[src/rtl/alu_sequencer.sv]
`default_nettype none
// +--------------------------------------------------------------------------+
// | Module   : alu_sequencer                                                 |
// | Purpose  : Command front-end for the registered 8-bit ALU; returns 6502  |
// |            N/V/Z/C flags and sequences two-pass 16-bit address adds.     |
// | Revision : 1.0  initial release                                          |
// +--------------------------------------------------------------------------+
module alu_sequencer #(
    parameter int ALU_LATENCY  = 1,
    parameter int ENABLE_ADD16 = 1
) (
    input  logic        clk,
    input  logic        reset,
    input  logic        req_valid,
    output logic        req_ready,
    input  logic [3:0]  req_cmd,
    input  logic [7:0]  req_a,
    input  logic [7:0]  req_b,
    input  logic [7:0]  req_a_hi,
    input  logic [7:0]  req_b_hi,
    input  logic        req_c_in,
    output logic        rsp_valid,
    input  logic        rsp_ready,
    output logic [15:0] rsp_data,
    output logic [3:0]  rsp_flags,
    output logic [3:0]  rsp_flag_mask,
    output logic        rsp_err,
    output logic [4:0]  alu_op,
    output logic [7:0]  alu_operand1,
    output logic [7:0]  alu_operand2,
    output logic        alu_carry,
    input  logic [7:0]  alu_result
);

    localparam logic [3:0] c_cmd_adc   = 4'd0;
    localparam logic [3:0] c_cmd_sbc   = 4'd1;
    localparam logic [3:0] c_cmd_and   = 4'd2;
    localparam logic [3:0] c_cmd_ora   = 4'd3;
    localparam logic [3:0] c_cmd_eor   = 4'd4;
    localparam logic [3:0] c_cmd_inc   = 4'd5;
    localparam logic [3:0] c_cmd_dec   = 4'd6;
    localparam logic [3:0] c_cmd_lsr   = 4'd7;
    localparam logic [3:0] c_cmd_asl   = 4'd8;
    localparam logic [3:0] c_cmd_ror   = 4'd9;
    localparam logic [3:0] c_cmd_rol   = 4'd10;
    localparam logic [3:0] c_cmd_cmp   = 4'd11;
    localparam logic [3:0] c_cmd_bit   = 4'd12;
    localparam logic [3:0] c_cmd_add16 = 4'd13;
    localparam logic [3:0] c_cmd_ld    = 4'd14;
    localparam logic [3:0] c_cmd_ill   = 4'd15;

    localparam logic [4:0] c_op_add = 5'd0;
    localparam logic [4:0] c_op_sub = 5'd1;
    localparam logic [4:0] c_op_and = 5'd2;
    localparam logic [4:0] c_op_or  = 5'd3;
    localparam logic [4:0] c_op_xor = 5'd4;
    localparam logic [4:0] c_op_inc = 5'd5;
    localparam logic [4:0] c_op_dec = 5'd6;
    localparam logic [4:0] c_op_shr = 5'd7;
    localparam logic [4:0] c_op_shl = 5'd8;
    localparam logic [4:0] c_op_rtr = 5'd9;
    localparam logic [4:0] c_op_rtl = 5'd10;
    localparam logic [4:0] c_op_ld  = 5'd12;

    localparam logic [3:0] c_mask_nvzc = 4'b1111;
    localparam logic [3:0] c_mask_nzc  = 4'b1011;
    localparam logic [3:0] c_mask_nvz  = 4'b1110;
    localparam logic [3:0] c_mask_nz   = 4'b1010;

    localparam logic [1:0] c_lat = 2'(ALU_LATENCY);

    typedef enum logic [2:0] {
        S_IDLE     = 3'd0,
        S_ISSUE    = 3'd1,
        S_WAIT     = 3'd2,
        S_ISSUE_HI = 3'd3,
        S_WAIT_HI  = 3'd4,
        S_RESP     = 3'd5
    } state_t;

    state_t      state_q, state_d;
    logic [1:0]  cnt_q, cnt_d;
    logic [3:0]  cmd_q, cmd_d;
    logic [7:0]  a_q, a_d;
    logic [7:0]  b_q, b_d;
    logic [7:0]  a_hi_q, a_hi_d;
    logic [7:0]  b_hi_q, b_hi_d;
    logic        c_in_q, c_in_d;
    logic [7:0]  lo_q, lo_d;
    logic        c0_q, c0_d;
    logic        req_ready_q, req_ready_d;
    logic        rsp_valid_q, rsp_valid_d;
    logic [15:0] rsp_data_q, rsp_data_d;
    logic [3:0]  rsp_flags_q, rsp_flags_d;
    logic [3:0]  rsp_mask_q, rsp_mask_d;
    logic        rsp_err_q, rsp_err_d;
    logic [4:0]  alu_op_q, alu_op_d;
    logic [7:0]  alu_op1_q, alu_op1_d;
    logic [7:0]  alu_op2_q, alu_op2_d;
    logic        alu_carry_q, alu_carry_d;

    logic        w_illegal;
    logic        w_adc_carry;
    logic        w_sbc_carry;
    logic        w_lo_carry;
    logic        w_hi_carry;
    logic [4:0]  w_op;
    logic [7:0]  w_op1;
    logic [7:0]  w_op2;
    logic        w_carry;
    logic        w_n, w_v, w_z, w_c;
    logic [3:0]  w_mask;
    logic [3:0]  w_flags;
    logic [15:0] w_res;

    assign w_illegal = (req_cmd == c_cmd_ill) ||
                       ((req_cmd == c_cmd_add16) && (ENABLE_ADD16 == 0));

    // Carries come from the latched operands; the ALU only supplies the result byte.
    assign w_adc_carry = ({1'b0, a_q} + {1'b0, b_q} + {8'd0, c_in_q}) > 9'd255;
    assign w_sbc_carry = {1'b0, a_q} >= ({1'b0, b_q} + {8'd0, ~c_in_q});
    assign w_lo_carry  = ({1'b0, a_q} + {1'b0, b_q}) > 9'd255;
    assign w_hi_carry  = ({1'b0, a_hi_q} + {1'b0, b_hi_q} + {8'd0, c0_q}) > 9'd255;

    always_comb begin
        w_op    = c_op_ld;
        w_op1   = a_q;
        w_op2   = b_q;
        w_carry = 1'b0;
        case (cmd_q)
            c_cmd_adc:   begin w_op = c_op_add; w_carry = c_in_q;  end
            c_cmd_sbc:   begin w_op = c_op_sub; w_carry = ~c_in_q; end
            c_cmd_cmp:   w_op = c_op_sub;
            c_cmd_and:   w_op = c_op_and;
            c_cmd_ora:   w_op = c_op_or;
            c_cmd_eor:   w_op = c_op_xor;
            c_cmd_bit:   w_op = c_op_and;
            c_cmd_inc:   begin w_op = c_op_inc; w_op1 = b_q; end
            c_cmd_dec:   begin w_op = c_op_dec; w_op1 = b_q; end
            c_cmd_lsr:   begin w_op = c_op_shr; w_carry = c_in_q; end
            c_cmd_asl:   begin w_op = c_op_shl; w_carry = c_in_q; end
            c_cmd_ror:   begin w_op = c_op_rtr; w_carry = c_in_q; end
            c_cmd_rol:   begin w_op = c_op_rtl; w_carry = c_in_q; end
            c_cmd_ld:    begin w_op = c_op_ld;  w_op1 = b_q; end
            c_cmd_add16: w_op = c_op_add;
            default:     w_op = c_op_ld;
        endcase
    end

    // Flags from sampled result; for ADD16 this is only meaningful on the high pass.
    always_comb begin
        w_n    = alu_result[7];
        w_v    = 1'b0;
        w_z    = (alu_result == 8'd0);
        w_c    = 1'b0;
        w_mask = c_mask_nz;
        w_res  = {8'd0, alu_result};
        case (cmd_q)
            c_cmd_adc: begin
                w_v    = (a_q[7] == b_q[7]) && (alu_result[7] != a_q[7]);
                w_c    = w_adc_carry;
                w_mask = c_mask_nvzc;
            end
            c_cmd_sbc: begin
                w_v    = (a_q[7] != b_q[7]) && (alu_result[7] != a_q[7]);
                w_c    = w_sbc_carry;
                w_mask = c_mask_nvzc;
            end
            c_cmd_cmp: begin
                w_z    = (a_q == b_q);
                w_c    = (a_q >= b_q);
                w_mask = c_mask_nzc;
                w_res  = 16'd0;
            end
            c_cmd_bit: begin
                w_n    = b_q[7];
                w_v    = b_q[6];
                w_z    = ((a_q & b_q) == 8'd0);
                w_mask = c_mask_nvz;
                w_res  = 16'd0;
            end
            c_cmd_lsr, c_cmd_ror: begin
                w_c    = a_q[0];
                w_mask = c_mask_nzc;
            end
            c_cmd_asl, c_cmd_rol: begin
                w_c    = a_q[7];
                w_mask = c_mask_nzc;
            end
            c_cmd_add16: begin
                w_res  = {alu_result, lo_q};
                w_z    = ({alu_result, lo_q} == 16'd0);
                w_c    = w_hi_carry;
                w_mask = c_mask_nzc;
            end
            default: w_mask = c_mask_nz;
        endcase
        w_flags = {w_n, w_v, w_z, w_c} & w_mask;
    end

    always_comb begin
        state_d     = state_q;
        cnt_d       = cnt_q;
        cmd_d       = cmd_q;
        a_d         = a_q;
        b_d         = b_q;
        a_hi_d      = a_hi_q;
        b_hi_d      = b_hi_q;
        c_in_d      = c_in_q;
        lo_d        = lo_q;
        c0_d        = c0_q;
        rsp_valid_d = rsp_valid_q;
        rsp_data_d  = rsp_data_q;
        rsp_flags_d = rsp_flags_q;
        rsp_mask_d  = rsp_mask_q;
        rsp_err_d   = rsp_err_q;
        alu_op_d    = alu_op_q;
        alu_op1_d   = alu_op1_q;
        alu_op2_d   = alu_op2_q;
        alu_carry_d = alu_carry_q;

        case (state_q)
            S_IDLE: begin
                if (req_valid && req_ready_q) begin
                    cmd_d  = req_cmd;
                    a_d    = req_a;
                    b_d    = req_b;
                    a_hi_d = req_a_hi;
                    b_hi_d = req_b_hi;
                    c_in_d = req_c_in;
                    if (w_illegal) begin
                        state_d     = S_RESP;
                        rsp_valid_d = 1'b1;
                        rsp_err_d   = 1'b1;
                        rsp_data_d  = 16'd0;
                        rsp_flags_d = 4'd0;
                        rsp_mask_d  = 4'd0;
                    end else begin
                        state_d = S_ISSUE;
                    end
                end
            end
            S_ISSUE: begin
                alu_op_d    = w_op;
                alu_op1_d   = w_op1;
                alu_op2_d   = w_op2;
                alu_carry_d = w_carry;
                cnt_d       = c_lat;
                state_d     = S_WAIT;
            end
            S_WAIT: begin
                if (cnt_q != 2'd0) begin
                    cnt_d = cnt_q - 2'd1;
                end else if (cmd_q == c_cmd_add16) begin
                    lo_d    = alu_result;
                    c0_d    = w_lo_carry;
                    state_d = S_ISSUE_HI;
                end else begin
                    rsp_valid_d = 1'b1;
                    rsp_err_d   = 1'b0;
                    rsp_data_d  = w_res;
                    rsp_flags_d = w_flags;
                    rsp_mask_d  = w_mask;
                    alu_op_d    = c_op_ld;
                    alu_op1_d   = 8'd0;
                    alu_op2_d   = 8'd0;
                    alu_carry_d = 1'b0;
                    state_d     = S_RESP;
                end
            end
            S_ISSUE_HI: begin
                alu_op_d    = c_op_add;
                alu_op1_d   = a_hi_q;
                alu_op2_d   = b_hi_q;
                alu_carry_d = c0_q;
                cnt_d       = c_lat;
                state_d     = S_WAIT_HI;
            end
            S_WAIT_HI: begin
                if (cnt_q != 2'd0) begin
                    cnt_d = cnt_q - 2'd1;
                end else begin
                    rsp_valid_d = 1'b1;
                    rsp_err_d   = 1'b0;
                    rsp_data_d  = w_res;
                    rsp_flags_d = w_flags;
                    rsp_mask_d  = w_mask;
                    alu_op_d    = c_op_ld;
                    alu_op1_d   = 8'd0;
                    alu_op2_d   = 8'd0;
                    alu_carry_d = 1'b0;
                    state_d     = S_RESP;
                end
            end
            S_RESP: begin
                if (rsp_ready) begin
                    rsp_valid_d = 1'b0;
                    state_d     = S_IDLE;
                end
            end
            default: state_d = S_IDLE;
        endcase

        // Registered ready: it follows the state being entered, so RESP exit never accepts.
        req_ready_d = (state_d == S_IDLE);
    end

    always_ff @(posedge clk) begin
        if (reset) begin
            state_q     <= S_IDLE;
            cnt_q       <= 2'd0;
            cmd_q       <= 4'd0;
            a_q         <= 8'd0;
            b_q         <= 8'd0;
            a_hi_q      <= 8'd0;
            b_hi_q      <= 8'd0;
            c_in_q      <= 1'b0;
            lo_q        <= 8'd0;
            c0_q        <= 1'b0;
            req_ready_q <= 1'b1;
            rsp_valid_q <= 1'b0;
            rsp_data_q  <= 16'd0;
            rsp_flags_q <= 4'd0;
            rsp_mask_q  <= 4'd0;
            rsp_err_q   <= 1'b0;
            alu_op_q    <= c_op_ld;
            alu_op1_q   <= 8'd0;
            alu_op2_q   <= 8'd0;
            alu_carry_q <= 1'b0;
        end else begin
            state_q     <= state_d;
            cnt_q       <= cnt_d;
            cmd_q       <= cmd_d;
            a_q         <= a_d;
            b_q         <= b_d;
            a_hi_q      <= a_hi_d;
            b_hi_q      <= b_hi_d;
            c_in_q      <= c_in_d;
            lo_q        <= lo_d;
            c0_q        <= c0_d;
            req_ready_q <= req_ready_d;
            rsp_valid_q <= rsp_valid_d;
            rsp_data_q  <= rsp_data_d;
            rsp_flags_q <= rsp_flags_d;
            rsp_mask_q  <= rsp_mask_d;
            rsp_err_q   <= rsp_err_d;
            alu_op_q    <= alu_op_d;
            alu_op1_q   <= alu_op1_d;
            alu_op2_q   <= alu_op2_d;
            alu_carry_q <= alu_carry_d;
        end
    end

    assign req_ready     = req_ready_q;
    assign rsp_valid     = rsp_valid_q;
    assign rsp_data      = rsp_data_q;
    assign rsp_flags     = rsp_flags_q;
    assign rsp_flag_mask = rsp_mask_q;
    assign rsp_err       = rsp_err_q;
    assign alu_op        = alu_op_q;
    assign alu_operand1  = alu_op1_q;
    assign alu_operand2  = alu_op2_q;
    assign alu_carry     = alu_carry_q;

endmodule
`default_nettype wire

[config.mk]
export PLATFORM = asap7
export DESIGN_NAME = alu_sequencer
export DESIGN_NICKNAME = d
export VERILOG_FILES = /design/src/rtl/alu_sequencer.sv
export SDC_FILE = /design/constraint.sdc
export NUM_CORES = 1
export LEC_CHECK = 0
export BUFFER_PORTS_ARGS = -buffer_cell BUFx2_ASAP7_75t_R
export CAP_MARGIN = 20
export CORE_MARGIN = 1
export CORE_UTILIZATION = 55
export CORNER = BC
export CTS_CLUSTER_DIAMETER = 25
export DETAILED_ROUTE_END_ITERATION = 7
export PLACE_DENSITY = 0.89
export SLEW_MARGIN = 40
export SYNTH_ARGS = -nofsm -noshare
export SYNTH_HDL_FRONTEND = slang
export SYNTH_SLANG_ARGS = --single-unit
[constraint.sdc]
# times in ps, capacitances in fF
create_clock -name clk -period 710 [get_ports clk]
set_input_delay 142 -clock clk [delete_from_list [all_inputs] [get_ports clk]]
set_output_delay 142 -clock clk [all_outputs]
set_load 10 [all_outputs]
[asap7_excerpts/config.mk]
# Some lines of asap7/config.mk
# A value set with ?= is a default, which the design's own settings replace.
export DONT_USE_CELLS          = *x1p*_ASAP7* *xp*_ASAP7*
export DONT_USE_CELLS          += SDF* ICG*
export IO_PLACER_H             ?= M4
export IO_PLACER_V             ?= M5
export MIN_ROUTING_LAYER       ?= M2
export MIN_CLK_ROUTING_LAYER   ?= M4
export MAX_ROUTING_LAYER       ?= M7
[asap7_excerpts/tech.lef]
# Some lines of asap7/lef/asap7_tech_1x_201209.lef
LAYER M2
  TYPE ROUTING ;
  DIRECTION HORIZONTAL ;
  WIDTH 0.018 ;
  PITCH 0.045 0.036 ;
END M2
LAYER M3
  TYPE ROUTING ;
  DIRECTION VERTICAL ;
  PITCH 0.036 ;
  WIDTH 0.018 ;
END M3
LAYER M4
  TYPE ROUTING ;
  DIRECTION HORIZONTAL ;
  PITCH 0.048 ;
  WIDTH 0.024 ;
END M4
LAYER M5
  TYPE ROUTING ;
  DIRECTION VERTICAL ;
  PITCH 0.048 ;
  WIDTH 0.024 ;
END M5
LAYER M6
  TYPE ROUTING ;
  DIRECTION HORIZONTAL ;
  PITCH 0.064 ;
  WIDTH 0.032 ;
END M6
LAYER M7
  TYPE ROUTING ;
  DIRECTION VERTICAL ;
  PITCH 0.064 ;
  WIDTH 0.032 ;
  TYPE ROUTING ;
  DIRECTION VERTICAL ;
END M7
# Some lines of asap7/lef/asap7sc7p5t_28_R_1x_220121a.lef
SITE asap7sc7p5t
  CLASS CORE ;
  SIZE 0.054 BY 0.270 ;
END asap7sc7p5t
[asap7_excerpts/setRC.tcl]
# Some lines of asap7/setRC.tcl
# kohm/um and fF/um, for estimates until the routed wires are extracted.
set_layer_rc -layer M2 -resistance 4.62311E-02 -capacitance 1.84542E-01
set_layer_rc -layer M3 -resistance 3.63251E-02 -capacitance 1.53955E-01
set_layer_rc -layer M4 -resistance 2.03083E-02 -capacitance 1.89434E-01
set_layer_rc -layer M5 -resistance 1.93005E-02 -capacitance 1.71593E-01
set_layer_rc -layer M6 -resistance 1.18619E-02 -capacitance 1.76146E-01
set_layer_rc -layer M7 -resistance 1.25311E-02 -capacitance 1.47030E-01
set_wire_rc -signal -resistance 3.23151E-02 -capacitance 1.73323E-01
set_wire_rc -clock -resistance 5.13971E-02 -capacitance 1.44549E-01
[asap7_excerpts/cells.lib]
/* Excerpt of the cell library that the flow read, with its values unchanged. Cells: for some kinds
   of gate, the type with the most total area after synthesis (run 1). It also covers part of the
   worst setup path after synthesis (run 1). Some of that path's arcs have their delay table, with
   only the index points near the path's slews and loads. Of an arc's conditions, only those that
   set its delay on the path are kept. Further tables are examples, with their first few index
   points only. Units and nominal conditions, the same in each file, are given once. Other cells,
   attributes and tables are omitted. */
/* asap7/lib/NLDM/asap7sc7p5t_AO_RVT_FF_nldm_211120.lib.gz */
library (asap7sc7p5t_AO_RVT_FF_nldm_211120) {
  delay_model : table_lookup;
  capacitive_load_unit (1,ff);
  leakage_power_unit : "1pW";
  time_unit : "1ps";
  voltage_unit : "1V";
  nom_temperature : 0;
  nom_voltage : 0.77;
  operating_conditions (PVT_0P77V_0C) {
    process : 1;
    temperature : 0;
    voltage : 0.77;
  }
  lu_table_template (delay_template_7x7_x1) {
    variable_1 : input_net_transition;
    variable_2 : total_output_net_capacitance;
  }
  cell (AOI21x1_ASAP7_75t_R) {
    area : 0.11664;
    pin (Y) {
      direction : output;
      function : "(!A1 * !B) + (!A2 * !B)";
      timing () {
        related_pin : "A2";
        timing_sense : negative_unate;
        timing_type : combinational;
        cell_rise (delay_template_7x7_x1) {
          index_1 ("5, 10, 20, 40");
          index_2 ("2.88, 5.76, 11.52, 23.04");
          values ( \
            "13.1391, 20.4504, 35.0378, 64.2007", \
            "14.3608, 21.6687, 36.3202, 65.4578", \
            "16.7629, 24.143, 38.7732, 67.8957", \
            "20.4805, 28.7235, 43.594, 72.5818" \
          );
        }
      }
    }
    pin (A1) {
      direction : input;
      capacitance : 1.23979;
      rise_capacitance : 1.22328;
      fall_capacitance : 1.23979;
    }
    pin (A2) {
      direction : input;
      capacitance : 1.08977;
      rise_capacitance : 1.08884;
      fall_capacitance : 1.08977;
    }
    pin (B) {
      direction : input;
      capacitance : 1.24162;
      rise_capacitance : 1.24162;
      fall_capacitance : 1.23913;
    }
  }
}
/* asap7/lib/NLDM/asap7sc7p5t_INVBUF_RVT_FF_nldm_220122.lib.gz */
library (asap7sc7p5t_INVBUF_RVT_FF_nldm_211120) {
  cell (BUFx2_ASAP7_75t_R) {
    area : 0.0729;
    leakage_power () {
      value : 86.9786;
    }
    pin (Y) {
      direction : output;
      function : "A";
    }
    pin (A) {
      direction : input;
      capacitance : 0.577042;
      rise_capacitance : 0.577042;
      fall_capacitance : 0.576706;
    }
  }
  cell (INVx1_ASAP7_75t_R) {
    area : 0.04374;
    leakage_power () {
      value : 32.6162;
    }
    pin (Y) {
      direction : output;
      function : "!A";
    }
    pin (A) {
      direction : input;
      capacitance : 0.683716;
      rise_capacitance : 0.683678;
      fall_capacitance : 0.683716;
    }
  }
}
/* asap7/lib/NLDM/asap7sc7p5t_OA_RVT_FF_nldm_211120.lib.gz */
library (asap7sc7p5t_OA_RVT_FF_nldm_211120) {
  lu_table_template (delay_template_7x7_x1) {
    variable_1 : input_net_transition;
    variable_2 : total_output_net_capacitance;
  }
  power_lut_template (power_template_7x7_x1) {
    variable_1 : input_transition_time;
    variable_2 : total_output_net_capacitance;
  }
  cell (OA211x2_ASAP7_75t_R) {
    area : 0.11664;
    leakage_power () {
      value : 109.87;
    }
    pin (Y) {
      direction : output;
      function : "(A1 * B * C) + (A2 * B * C)";
      internal_power () {
        related_pin : "C";
        when : "(!A1 * A2 * B)";
        rise_power (power_template_7x7_x1) {
          index_1 ("5, 10, 20");
          index_2 ("1.44, 2.88, 5.76");
          values ( \
            "0.241871, 0.248194, 0.257926", \
            "0.239628, 0.245737, 0.255553", \
            "0.236844, 0.242005, 0.245015" \
          );
        }
      }
    }
    pin (A1) {
      direction : input;
      capacitance : 0.541166;
      rise_capacitance : 0.536639;
      fall_capacitance : 0.541166;
    }
    pin (A2) {
      direction : input;
      capacitance : 0.570419;
      rise_capacitance : 0.570067;
      fall_capacitance : 0.570419;
    }
    pin (B) {
      direction : input;
      capacitance : 0.437017;
      rise_capacitance : 0.437017;
      fall_capacitance : 0.430291;
    }
    pin (C) {
      direction : input;
      capacitance : 0.447261;
      rise_capacitance : 0.447261;
      fall_capacitance : 0.439142;
    }
  }
  cell (OA222x2_ASAP7_75t_R) {
    area : 0.17496;
    pin (Y) {
      direction : output;
      function : "(A1 * B1 * C1) + (A1 * B1 * C2) + (A1 * B2 * C1) + (A1 * B2 * C2) + (A2 * B1 * C1) + (A2 * B1 * C2) + (A2 * B2 * C1) + (A2 * B2 * C2)";
      timing () {
        related_pin : "C1";
        timing_sense : positive_unate;
        timing_type : combinational;
        when : "(A1 * A2 * B1 * B2 * !C2)";
        cell_fall (delay_template_7x7_x1) {
          index_1 ("10, 20, 40");
          index_2 ("1.44, 2.88, 5.76");
          values ( \
            "24.2867, 26.9883, 31.3614", \
            "27.273, 29.9816, 34.3501", \
            "33.4476, 36.1362, 40.5104" \
          );
        }
      }
    }
    pin (A1) {
      direction : input;
      capacitance : 0.652848;
      rise_capacitance : 0.652653;
      fall_capacitance : 0.652848;
    }
    pin (A2) {
      direction : input;
      capacitance : 0.609361;
      rise_capacitance : 0.601483;
      fall_capacitance : 0.609361;
    }
    pin (B1) {
      direction : input;
      capacitance : 0.608128;
      rise_capacitance : 0.608128;
      fall_capacitance : 0.601265;
    }
    pin (B2) {
      direction : input;
      capacitance : 0.56258;
      rise_capacitance : 0.561227;
      fall_capacitance : 0.56258;
    }
    pin (C1) {
      direction : input;
      capacitance : 0.611638;
      rise_capacitance : 0.611638;
      fall_capacitance : 0.604465;
    }
    pin (C2) {
      direction : input;
      capacitance : 0.578249;
      rise_capacitance : 0.577228;
      fall_capacitance : 0.578249;
    }
  }
}
/* asap7/lib/NLDM/asap7sc7p5t_SIMPLE_RVT_FF_nldm_211120.lib.gz */
library (asap7sc7p5t_SIMPLE_RVT_FF_nldm_250407) {
  lu_table_template (delay_template_7x7) {
    variable_1 : input_net_transition;
    variable_2 : total_output_net_capacitance;
  }
  cell (AND4x1_ASAP7_75t_R) {
    area : 0.10206;
    pin (Y) {
      direction : output;
      function : "(A * B * C * D)";
      timing () {
        related_pin : "D";
        timing_sense : positive_unate;
        timing_type : combinational;
        cell_rise (delay_template_7x7) {
          index_1 ("10, 20");
          index_2 ("0.72, 1.44, 2.88");
          values ( \
            "22.1376, 25.022, 29.858", \
            "23.1777, 26.0617, 30.894" \
          );
        }
      }
    }
    pin (A) {
      direction : input;
      capacitance : 0.65759;
      rise_capacitance : 0.656388;
      fall_capacitance : 0.65759;
    }
    pin (B) {
      direction : input;
      capacitance : 0.613859;
      rise_capacitance : 0.613859;
      fall_capacitance : 0.603316;
    }
    pin (C) {
      direction : input;
      capacitance : 0.612111;
      rise_capacitance : 0.612111;
      fall_capacitance : 0.600632;
    }
    pin (D) {
      direction : input;
      capacitance : 0.630056;
      rise_capacitance : 0.630056;
      fall_capacitance : 0.617848;
    }
  }
  cell (NAND2x1_ASAP7_75t_R) {
    area : 0.08748;
    cell_leakage_power : 73.0228;
    leakage_power () {
      value : 73.0228;
    }
    pin (Y) {
      direction : output;
      function : "(!A) + (!B)";
      timing () {
        related_pin : "B";
        timing_sense : negative_unate;
        timing_type : combinational;
        cell_fall (delay_template_7x7) {
          index_1 ("10, 20, 40, 80");
          index_2 ("1.44, 2.88");
          values ( \
            "8.04685, 11.0664", \
            "9.95867, 13.8238", \
            "12.2779, 17.3905", \
            "14.7092, 21.5665" \
          );
        }
      }
    }
    pin (A) {
      direction : input;
      capacitance : 1.07898;
      rise_capacitance : 1.07898;
      fall_capacitance : 1.04531;
    }
    pin (B) {
      direction : input;
      capacitance : 1.08055;
      rise_capacitance : 1.07894;
      fall_capacitance : 1.08055;
    }
  }
  cell (NOR2x1_ASAP7_75t_R) {
    area : 0.08748;
    pin (Y) {
      direction : output;
      function : "(!A * !B)";
      timing () {
        related_pin : "B";
        timing_sense : negative_unate;
        timing_type : combinational;
        cell_rise (delay_template_7x7) {
          index_1 ("5, 10");
          index_2 ("0.72, 1.44, 2.88");
          values ( \
            "5.97304, 7.93538, 11.7201", \
            "7.35075, 9.4301, 13.2457" \
          );
        }
      }
    }
    pin (A) {
      direction : input;
      capacitance : 1.08944;
      rise_capacitance : 1.05275;
      fall_capacitance : 1.08944;
    }
    pin (B) {
      direction : input;
      capacitance : 1.10419;
      rise_capacitance : 1.10419;
      fall_capacitance : 1.10223;
    }
  }
  cell (OR3x1_ASAP7_75t_R) {
    area : 0.08748;
    pin (Y) {
      direction : output;
      function : "(A) + (B) + (C)";
      timing () {
        related_pin : "C";
        timing_sense : positive_unate;
        timing_type : combinational;
        cell_fall (delay_template_7x7) {
          index_1 ("10, 20, 40");
          index_2 ("2.88, 5.76");
          values ( \
            "27.4568, 34.8433", \
            "29.1497, 36.5426", \
            "31.9081, 39.4055" \
          );
        }
      }
    }
    pin (A) {
      direction : input;
      capacitance : 0.653695;
      rise_capacitance : 0.653695;
      fall_capacitance : 0.652467;
    }
    pin (B) {
      direction : input;
      capacitance : 0.613187;
      rise_capacitance : 0.60146;
      fall_capacitance : 0.613187;
    }
    pin (C) {
      direction : input;
      capacitance : 0.646268;
      rise_capacitance : 0.633163;
      fall_capacitance : 0.646268;
    }
  }
}
/* asap7/lib/NLDM/asap7sc7p5t_SEQ_RVT_FF_nldm_220123.lib */
library (asap7sc7p5t_SEQ_RVT_FF_nldm_220123) {
  power_lut_template (passive_power_template_7x1) {
    variable_1 : input_transition_time;
  }
  cell (DFFHQNx1_ASAP7_75t_R) {
    area : 0.2916;
    leakage_power () {
      value : 150.698;
    }
    pin (QN) {
      direction : output;
      function : "IQN";
    }
    pin (CLK) {
      direction : input;
      capacitance : 0.52201;
      rise_capacitance : 0.517449;
      fall_capacitance : 0.52201;
      internal_power () {
        when : "(!D * !QN)";
        fall_power (passive_power_template_7x1) {
          index_1 ("5, 10");
          values ( \
            "0.729938, 0.724046" \
          );
        }
      }
    }
    pin (D) {
      direction : input;
      capacitance : 0.62135;
      rise_capacitance : 0.62135;
      fall_capacitance : 0.619256;
    }
    ff (IQN,IQNN) {
      clocked_on : "CLK";
      next_state : "!D";
    }
  }
}
; ---- Use of the excerpt's cells after synthesis (run 1)
[synth_cells_by_type]
columns = lib_cell, count, total_area_um2
row1 = DFFHQNx1, 98, 28.577
row2 = OA211x2, 77, 8.981
row3 = NAND2x1, 76, 6.648
row4 = INVx1, 83, 3.630
row5 = BUFx2, 49, 3.572
row6 = NOR2x1, 24, 2.100
row7 = OA222x2, 9, 1.575
row8 = OR3x1, 18, 1.575
row9 = AND4x1, 14, 1.429
row10 = AOI21x1, 3, 0.350
row11 = types not in the excerpt (30), 236, 26.696
row12 = total, 687, 85.133

; ---- Slew, load and delay along the worst setup path after synthesis (run 1)
; OpenSTA, ideal clock, no wires.
[synth_path_start]
path_type = input -> register
port_arrival_ps = 142.0
[synth_path_arcs]
columns = lib_cell, arc, edges, input_slew_ps, load_fF, arc_delay_ps
row1 = AND3x1, C to Y, rise to rise, 0.0, 1.07, 17.7
row2 = AND4x1, D to Y, rise to rise, 11.1, 1.65, 25.8
row3 = NAND2x1, B to Y, rise to fall, 16.9, 1.72, 10.1
row4 = AOI21x1, A2 to Y, fall to rise, 13.2, 6.24, 23.7
row5 = NAND2x1, B to Y, rise to fall, 43.1, 1.71, 13.4
row6 = OR3x1, C to Y, fall to fall, 17.9, 4.81, 33.8
row7 = OA222x2, C1 to Y, fall to fall, 28.1, 1.10, 29.1
row8 = NOR2x1, B to Y, fall to rise, 9.2, 0.62, 6.9
[synth_capture]
arrival_time_ps = 302.5
required_time_ps = 694.7
slack_ps = 392.2

==> impl_metrics.env, run 1 <==
export IMPL_outcome="completed"
export IMPL_cp_arrival_ps=355
export IMPL_yosys_area_share_xor_xnor_pct=3.03
export IMPL_grt_max_degree=80
export IMPL_ios=98
export IMPL_port_buffers=96
export IMPL_path_class="in -> reg"
export IMPL_peakVddDrop_v=0.00283
export IMPL_vias=6650
export IMPL_synth_compound_area_share_pct=29.2
export IMPL_routabilityCongestion=0.597
export IMPL_crit_path_end_kind="register"
export IMPL_cts_path_max_buffers=2
export IMPL_yosys_register_bits=98
export IMPL_synthAdderAreaFrac_pct=1.23
export IMPL_grt_pass1_vias=5926
export IMPL_register_area_um2=28.6
export IMPL_period_needed_ps=317
export IMPL_overflow=0
export IMPL_multi_input_area_um2=48.3
export IMPL_avgRoutedWirePerCell_um=2.11
export IMPL_rsz0062_at_grt="false"
export IMPL_grt_pass1_wl_mm=2.78
export IMPL_netlist_instances=687
export IMPL_netlist_cell_type_count=40
export IMPL_stdcell_area_um2=92.7
export IMPL_cp_required_ps=748
export IMPL_drt_total_wl_mm=1.76
export IMPL_setup_worst_path_start_class="input port"
export IMPL_coreArea_um2=150
export IMPL_maxSlewHeadroom_pct=52.0
export IMPL_max_freq_mhz=3150
export IMPL_nFillCells=738
export IMPL_dp_cells=817
export IMPL_die_w_um=14.4
export IMPL_root_buffer="BUFx4"
export IMPL_synth_net_count=736
export IMPL_cts_tree="done"
export IMPL_vias_per_cell=7.98
export IMPL_synth_comb_area_leader="compound AO/OA/AOI/OAI gates"
export IMPL_numClockSinks=98
export IMPL_synth_avg_cell_area_um2=0.124
export IMPL_grtUsageTotal_pct=10.0
export IMPL_p_total_mw=1.16
export IMPL_fin_tns_setup_ps=0
export IMPL_first_pass_iters=4
export IMPL_netlist_area_um2=85.1
export IMPL_yosysWarnings=1
export IMPL_cts_setup_buffers=0
export IMPL_clkTransAtPathRegs_ps=22
export IMPL_clkLatencyLatePin_ps=51
export IMPL_dp_hpwl_mm=1.30
export IMPL_drt_iter0_drc=144
export IMPL_cts_hold_fix_buffers=0
export IMPL_maxSlewViolCount=0
export IMPL_final_layout_size_suffix_gt1_share_pct=40.1
export IMPL_cts_buffers=9
export IMPL_dieHeight_um=14.4
export IMPL_setup_viol=0
export IMPL_dpl_instance_area_um2=90.4
export IMPL_p_per_area_mw_per_mm2=12500
export IMPL_area_growth_pct=8.87
export IMPL_synth_simple_gate_area_share_pct=23.2
export IMPL_final_period_utilization_pct=44.7
export IMPL_max_cap_violations=0
export IMPL_stdcell_count=833
export IMPL_ctsResizeCount=0
export IMPL_p_leak_nw=58.5
export IMPL_htreeDepth=3
export IMPL_path_max_fanout=19
export IMPL_dieArea_um2=209
export IMPL_ant_nets=0
export IMPL_hold_viol_final=0
export IMPL_finClkSkew_ps=4.15
export IMPL_diodes=0
export IMPL_hold_path_class="reg -> reg"
export IMPL_start_util_pct=56.7
export IMPL_nets=788
export IMPL_tightest_slew_ps=154
export IMPL_drc=0
export IMPL_synth_seq_area_share_pct=33.6
export IMPL_fp_row_count=45
cell type report:
| type | count | area share, % |
|---|---|---|
| flip-flops and latches | 98 | 30.8 |
| clock buffers | 13 | 1.97 |
| clock inverters | 2 | 0.189 |
| repair buffers | 98 | 7.99 |
| inverters | 84 | 3.98 |
| tie cells | 1 | 0.0472 |
| well taps | 90 | 2.83 |
| multi-input cells | 447 | 52.2 |
per-layer routing:
layer  vias up  track usage (%)  wire length (um)
M6           0                0                 0
M7           -                0                 0
M3         523             20.3               860
M4          63             3.00               203
M5           0             2.14                46
M1        2522                -                 -
M2        3542             23.2               644
worst paths after layout:
check             cells past startpoint  slack, ps                          from                           end
setup / recovery                      9        393                    req_cmd[2]      rsp_data[3]$_SDFFE_PP0P_
hold / removal                        1         41  alu_operand2[2]$_SDFFE_PP0P_  alu_operand2[2]$_SDFFE_PP0P_
setup reg to reg                      8        402         cmd_q[2]$_SDFFE_PP0P_      rsp_data[3]$_SDFFE_PP0P_
hold reg to reg                       1         41  alu_operand2[2]$_SDFFE_PP0P_  alu_operand2[2]$_SDFFE_PP0P_
registers in the layout, indices dropped and copies added (netlist names), 2 cells and up:
register	cells
alu_operand1	8
alu_op	4
cmd_q	4
rsp_data	16
b_q	8
lo_q	8
cnt_q	2
b_hi_q	8
state_q	3
alu_operand2	8
a_q	8
a_hi_q	8
rsp_flag_mask	3
rsp_flags	4
kinds of logic (layout without fill, tap and decap cells):
logic type	count (synthesis)	in the layout
AND/OR/NAND/NOR	218	218
other	1	1
XOR/XNOR	16	16
adder cells (fa/ha/maj)	8	8
flip-flops	98	98
buffers and inverters	141	197
AO/OA/AOI/OAI	205	205
layout by cell type, fill, tap and decap left out, types with 5 or more instances in the layout:
| cell | Yosys | final |
|---|---|---|
| XOR2x2 | 7 | 7 |
| OR3x1 | 18 | 17 |
| DFFHQNx1 | 98 | 98 |
| XNOR2x2 | 8 | 8 |
| OR2x2 | 11 | 11 |
| AO32x1 | 5 | 5 |
| NAND2x1 | 76 | 76 |
| AOI211x1 | 7 | 7 |
| AO22x1 | 11 | 11 |
| OA211x2 | 77 | 77 |
| OA21x2 | 21 | 21 |
| AND4x1 | 14 | 14 |
| OA222x2 | 9 | 9 |
| AND2x2 | 35 | 35 |
| OR4x1 | 9 | 9 |
| OAI22x1 | 14 | 14 |
| AO21x1 | 40 | 39 |
| AND5x1 | 6 | 6 |
| AND3x1 | 20 | 20 |
| NOR2x1 | 24 | 24 |
| BUFx4 | 0 | 9 |
| MAJx2 | 8 | 8 |
| INVx1 | 83 | 83 |
| BUFx2 | 49 | 96 |
| AO221x1 | 5 | 5 |
power by group:
group	total, mW	internal [mW]	leakage, nW	switching (mW)
Sequential	0.410	0.311	15.9	0.0988
Clock	0.138	0.0672	1.67	0.0710
Combinational	0.607	0.277	40.9	0.331
Total	1.16	0.655	58.5	0.500
Yosys cell counts (all sizes together):
master	instances	area share (%)
DFFHQN	98	34
INV	84	4.3
OA211	77	11
NAND2	76	7.8
BUF	57	5.3
AO21	40	4.1
AND2	35	3.6
NOR2	24	2.5
OA21	21	2.5
AND3	20	2.1
OR3	18	1.8
AND4	14	1.7
OAI22	14	2.4
AO22	11	1.7
OR2	11	1.1
OA222	9	1.8
OR4	9	1.1
MAJ	8	1.2
XNOR2	8	1.5
XOR2	8	1.5
AOI211	7	1.4
AND5	6	0.82
AO221	5	0.86
AO32	5	0.69
OR5	4	0.55
AOI21	3	0.41
AOI221	3	0.72
OAI21	3	0.41
AO211	2	0.55
OA22	2	0.34
AOI22	1	0.17
NOR3	1	0.19
OA221	1	0.27
OA31	1	0.26
TIELO	1	0.051
worst max-delay path, stage by stage:
cell,delay (ps)
BUFx2,11
AND3x1,23
AND4x1,27
NAND2x1,11
AOI21x1,42
NAND2x1,18
OR3x1,37
OA222x2,32
NOR2x1,8
through the flow:
| stage | worst slack [ps] | hold WS (ps) | utilization [%] |
|---|---|---|---|
| after floorplan | 392 | 39.0 | - |
| after CTS | 396 | 41.3 | 61.5 |
| after global placement | 350 | 40.4 | 60.1 |
| final | 393 | 41.1 | 61.7 |
| after global routing | 391 | 43.3 | 61.7 |
| after detailed placement | 344 | 40.7 | 60.1 |
(Power assumes the default switching activity.)
==> run 2, diff against run 1 <==
==> constraint.sdc (replaced) <==
# times in ps, capacitances in fF
create_clock -name clk -period 330 [get_ports clk]
set_input_delay 66 -clock clk [delete_from_list [all_inputs] [get_ports clk]]
set_output_delay 66 -clock clk [all_outputs]
set_load 10 [all_outputs]
==> run 2 against run 1 <==
  * First-iteration DRC count grew 40%
  * Setup slack lost 350 ps
  * Flip-flop and latch count is the same
  * Final area grew 2.1%
  * Clock power grew to 2.9 times the previous value
  * Die area is the same
  * Wire length grew 5.5%
  * Clock skew grew 0.059 ps
  * Largest power group unchanged
  * Non-clock buffer count grew 12
  * Sequential share of layout area shrank 0.65 points
  * Cell count grew 1.6%
  * Sequential power grew 110%
==> impl_metrics.env, run 2 (synthesis gave the netlist of run 1 again) <==
export IMPL_p_int_mw=1.51
export IMPL_critPathMaxStageDelay_ps=65
export IMPL_final_common_cell="DFFHQNx1"
export IMPL_nets=800
export IMPL_nFillCells=732
export IMPL_reg2reg_setup_slack_ps=42
export IMPL_cts_path_max_buffers=2
export IMPL_register_area_um2=28.6
export IMPL_largest_reg_flops=16
export IMPL_crit_top_cell="NAND2x1"
export IMPL_grt_max_degree=45
export IMPL_ant_nets=0
export IMPL_overflow=0
export IMPL_cts_hold_fix_buffers=0
export IMPL_final_layout_size_suffix_gt1_share_pct=41.0
export IMPL_pwr_share_seq_pct=32.6
export IMPL_worst_path_max_delay_cell="DFFHQNx1"
export IMPL_avgRoutedWirePerCell_um=2.19
export IMPL_drc=0
export IMPL_vias=6629
export IMPL_fp_row_count=45
export IMPL_path_max_fanout=16
export IMPL_outcome="completed"
export IMPL_final_cell_mix="98 x DFFHQNx1, 97 x BUFx2, 83 x INVx1, 77 x OA211x2, 76 x NAND2x1"
export IMPL_vias_per_cell=7.84
export IMPL_fin_tns_setup_ps=0
export IMPL_cp_arrival_ps=328
export IMPL_dieHeight_um=14.4
export IMPL_finClkSkew_ps=4.21
export IMPL_hold_viol_final=0
export IMPL_first_pass_iters=4
export IMPL_cp_required_ps=370
export IMPL_tightest_slew_ps=180
export IMPL_crit_chain="XOR2x2 -> AND2x2 -> NAND2x1 -> AOI21x1 -> NAND2x1 -> OR3x1 -> OA222x2 -> NOR2x1"
export IMPL_coreArea_um2=150
export IMPL_dp_hpwl_mm=1.42
export IMPL_period_needed_ps=288
export IMPL_grt_pass1_vias=6112
export IMPL_ctsResizeCount=0
export IMPL_drt_total_wl_mm=1.85
export IMPL_final_period_utilization_pct=87.4
export IMPL_p_sw_share_pct=42.1
export IMPL_dieArea_um2=209
export IMPL_path_class="reg -> reg"
export IMPL_ff2ff_path_depth=8
export IMPL_final_util_pct=63.0
export IMPL_area_growth_pct=11.2
export IMPL_clkTransAtPathRegs_ps=23
export IMPL_crit_path_end_kind="register"
export IMPL_combinationalPowerShare_pct=52.2
export IMPL_grt_pass1_wl_mm=2.93
export IMPL_maxSlewViolCount=0
export IMPL_clkLatencyLatePin_ps=51
export IMPL_routabilityCongestion=0.603
export IMPL_p_clk_share_pct=15.2
export IMPL_setup_worst_path_start_class="register"
export IMPL_root_buffer="BUFx4"
export IMPL_htreeDepth=3
export IMPL_grtUsageTotal_pct=10.6
export IMPL_die_w_um=14.4
export IMPL_ios=98
export IMPL_cts_buffers=9
export IMPL_diodes=0
export IMPL_numClockSinks=98
export IMPL_port_buffers=96
export IMPL_net_switching_power_mw=1.10
export IMPL_p_leak_nw=60.4
export IMPL_peakVddDrop_v=0.00633
export IMPL_rsz0062_at_grt="false"
export IMPL_min_path_cells=2
export IMPL_multi_input_area_um2=48.3
export IMPL_p_per_area_mw_per_mm2=27500
export IMPL_drt_iter0_drc=201
export IMPL_setup_viol=0
export IMPL_cts_tree="done"
export IMPL_start_util_pct=56.7
export IMPL_hold_path_class="in -> reg"
export IMPL_cts_setup_buffers=0
export IMPL_max_freq_mhz=3470
export IMPL_maxSlewHeadroom_pct=43.7
export IMPL_max_cap_violations=0
run 2: cell types whose count changed in the layout (fill, tap and decap cells not counted), moves of 2 or more:
cell / previous run / this run
BUFx24: 1 / 3
BUFx3: 1 / 12
BUFx4f: 2 / 0
BUFx6f: 0 / 2
run 2: path summary, 6_finish.rpt:
| path | from | end |
|---|---|---|
| max | state_q[1]$_SDFF_PP0_ | rsp_data[5]$_SDFFE_PP0P_ |
| min | req_b[3] | b_q[3]$_SDFFE_PP0P_ |
| max reg2reg | state_q[1]$_SDFF_PP0_ | rsp_data[5]$_SDFFE_PP0P_ |
| min reg2reg | alu_operand2[1]$_SDFFE_PP0P_ | alu_operand2[1]$_SDFFE_PP0P_ |
run 2: final cells by class:
type | count | share of cell area (%)
Tie cell | 1 | 0.0462
Inverter | 84 | 3.90
Timing Repair Buffer | 110 | 8.81
Clock buffer | 15 | 2.93
Sequential cell | 98 | 30.2
Multi-Input combinational cell | 447 | 51.0
Tap cell | 90 | 2.77
Clock inverter | 1 | 0.339
run 2: stage by stage:
stage / power (mW) / instances / setup slack [ps] / area, um2 / hold WS (ps)
after detailed placement: 2.21 / 830 / 46.9 / 91.6 / 40.5
after floorplan: 2.07 / 687 / 83.7 / 85.1 / 39.0
final: 2.60 / 846 / 41.6 / 94.7 / 32.6
after global routing: 2.67 / 846 / 34.1 / 94.7 / 29.5
after global placement: 2.19 / 830 / 56.9 / 91.6 / 40.6
after CTS: 2.60 / 846 / 47.0 / 94.7 / 31.7
run 2: per-layer routing:
layer | global-route usage (%) | wire (um) | part of all wire [%]
M2 | 23.5 | 651 | 35
M3 | 21.8 | 927 | 50
M4 | 3.68 | 215 | 12
M5 | 2.67 | 58 | 3.1
M6 | 0 | 0 | 0
M7 | 0 | 0 | 0
run 2: power by group through the flow:
stage,Combinational (mW),Clock (mW),Sequential [mW]
global route,1.40,0.410,0.858
CTS,1.35,0.396,0.847
detailed placement,1.35,0,0.867
global placement,1.33,0,0.863
finish,1.36,0.394,0.849
floorplan,1.29,0,0.777
run 2: critical path: cells and delay by family, from the launching register on:
kind / cells / cell delay (ps)
xor gates and xnor gates: 1 / 35
and+or+nand+nor: 5 / 111
AOI/OAI and AO/OA: 2 / 62
DFF: 1 / 65
==> run 3, diff against run 2 <==
--- a/config.mk
+++ b/config.mk
@@ -7,10 +7,12 @@
 export LEC_CHECK = 0
 export BUFFER_PORTS_ARGS = -buffer_cell BUFx2_ASAP7_75t_R
 export CAP_MARGIN = 20
+export CORE_ASPECT_RATIO = 1.4
 export CORE_MARGIN = 1
 export CORE_UTILIZATION = 55
 export CORNER = BC
 export CTS_CLUSTER_DIAMETER = 25
+export CTS_CLUSTER_SIZE = 8
 export DETAILED_ROUTE_END_ITERATION = 7
 export PLACE_DENSITY = 0.89
 export SLEW_MARGIN = 40
==> run 3 against run 2 <==
  * Total power down 2.2%
  * Critical path depth stayed put
  * Sequential share of layout area increased by 0.089 points
  * Clock skew decreased by 0.12 ps
  * Worst hold slack improved by 1.2 ps
  * Clock power is 16% lower
  * Register-to-register slack gained 12 ps
==> impl_metrics.env, run 3 (synthesis gave the netlist of run 1 again) <==
export IMPL_outcome="completed"
export IMPL_grt_pass1_wl_mm=2.92
export IMPL_stdcell_area_um2=94.4
export IMPL_worst_slack_ps=53.9
export IMPL_first_pass_iters=4
export IMPL_path_max_fanout=11
export IMPL_finClkSkew_ps=4.09
export IMPL_crit_family="simple AND/OR/NAND/NOR gates"
export IMPL_holdWs_ps=33.8
export IMPL_dpl_instance_area_um2=92.1
export IMPL_peakVddDrop_v=0.0111
export IMPL_avgRoutedWirePerCell_um=2.17
export IMPL_crit_start="a_q[5]$_SDFFE_PP0P_"
export IMPL_setup_worst_path_start_class="register"
export IMPL_coreArea_um2=153
export IMPL_hold_path_startpoint="req_b[2]"
export IMPL_setup_viol=0
export IMPL_cts_setup_buffers=0
export IMPL_grt_max_degree=80
export IMPL_cp_arrival_ps=324
export IMPL_stdcell_count=863
export IMPL_cts_tree="done"
export IMPL_register_area_um2=28.6
export IMPL_vias_per_cell=7.69
export IMPL_wl_m4_um=201
export IMPL_cts_hold_fix_buffers=0
export IMPL_cp_required_ps=378
export IMPL_hold_viol_final=0
export IMPL_drt_iter0_drc=240
export IMPL_p_per_area_mw_per_mm2=27000
export IMPL_crit_chain="XOR2x1 -> AND3x1 -> OR4x1 -> OR4x1 -> AND5x1 -> AO32x1 -> OR4x1 -> AO32x1"
export IMPL_area_growth_pct=10.9
export IMPL_max_freq_mhz=3620
export IMPL_critPathMaxStageDelay_ps=66
export IMPL_final_period_utilization_pct=83.7
export IMPL_start_util_pct=55.7
export IMPL_tightest_slew_ps=152
export IMPL_ant_nets=0
export IMPL_cts_path_max_buffers=2
export IMPL_final_cell_mix="98 x DFFHQNx1, 98 x BUFx2, 83 x INVx1, 77 x OA211x2, 76 x NAND2x1"
export IMPL_dieHeight_um=16.7
export IMPL_path_class="reg -> reg"
export IMPL_clkTransAtPathRegs_ps=23
export IMPL_largest_reg_flops=16
export IMPL_fp_row_count=54
export IMPL_final_util_pct=61.8
export IMPL_grtUsageTotal_pct=10.8
export IMPL_dieArea_um2=209
export IMPL_clkLatencyLatePin_ps=50
export IMPL_maxSlewViolCount=0
export IMPL_dp_cells=848
export IMPL_nFillCells=759
export IMPL_multi_input_area_um2=48.3
export IMPL_final_layout_size_suffix_gt1_share_pct=40.9
export IMPL_drt_total_wl_mm=1.88
export IMPL_drc=0
export IMPL_maxSlewHeadroom_pct=52.4
export IMPL_die_w_um=12.5
export IMPL_dp_hpwl_mm=1.45
export IMPL_port_buffers=96
export IMPL_overflow=0
export IMPL_worst_path_max_delay_cell="DFFHQNx1"
export IMPL_routabilityCongestion=0.597
export IMPL_root_buffer="BUFx4"
export IMPL_fin_tns_setup_ps=0
export IMPL_hold_path_class="in -> reg"
export IMPL_cts_buffers=9
export IMPL_ctsResizeCount=0
export IMPL_htreeDepth=3
export IMPL_period_needed_ps=276
export IMPL_crit_buf_inv=0
export IMPL_nets=800
export IMPL_wl_m2_um=596
export IMPL_crit_top_cell="OR4x1"
export IMPL_wl_m3_mm=1.01
export IMPL_crit_path_end_kind="register"
export IMPL_p_leak_nw=59.8
export IMPL_rsz0062_at_grt="false"
export IMPL_max_cap_violations=0
export IMPL_numClockSinks=98
export IMPL_diodes=0
export IMPL_ios=98
export IMPL_p_total_mw=2.54
export IMPL_grt_pass1_vias=6035
export IMPL_rr_startpoint="a_q[5]$_SDFFE_PP0P_"
export IMPL_dp_slack_ps=56.0
export IMPL_vias=6639
-- run 3: cell types whose count changed in the layout (fill, tap and decap cells not counted), sizes merged --
cell	before	now
CKINVDC	1	0
BUF	125	124
INV	84	85
-- run 3: final timing paths --
| kind | endpoint | slack (ps) | cells past startpoint |
|---|---|---|---|
| setup / recovery | rsp_flags[0]$_SDFFE_PP0P_ | 54 | 8 |
| setup reg to reg | rsp_flags[0]$_SDFFE_PP0P_ | 54 | 8 |
| hold / removal | b_q[2]$_SDFFE_PP0P_ | 34 | 2 |
| hold reg to reg | alu_operand2[1]$_SDFFE_PP0P_ | 42 | 1 |
-- run 3: layout make-up --
type | instances | share of cell area, %
clock buffer | 14 | 2.30
clock inverter | 1 | 0.124
inverter | 84 | 3.91
multi-input combinational | 447 | 51.2
sequential | 98 | 30.3
tap | 108 | 3.34
tie | 1 | 0.0463
timing repair buffer | 110 | 8.84
-- run 3: worst reg2reg max path, stage delays in order, from the launching register on --
cell      delay, ps
DFFHQNx1         66
XOR2x1           42
AND3x1           24
OR4x1            27
OR4x1            27
AND5x1           17
AO32x1           22
OR4x1            26
AO32x1           21
-- run 3: report_power, final --
group | leakage [nW] | internal [mW] | switching, mW | total [mW]
sequential | 15.9 | 0.669 | 0.183 | 0.852
clock | 2.01 | 0.177 | 0.154 | 0.330
combinational | 41.8 | 0.607 | 0.755 | 1.36
-- run 3: metal layers --
| layer | part of all wire, % | GRT usage [%] |
|---|---|---|
| M2 | 32 | 21.8 |
| M3 | 54 | 24.2 |
| M4 | 11 | 3.03 |
| M5 | 3.3 | 3.00 |
| M6 | 0 | 0 |
| M7 | 0 | 0 |
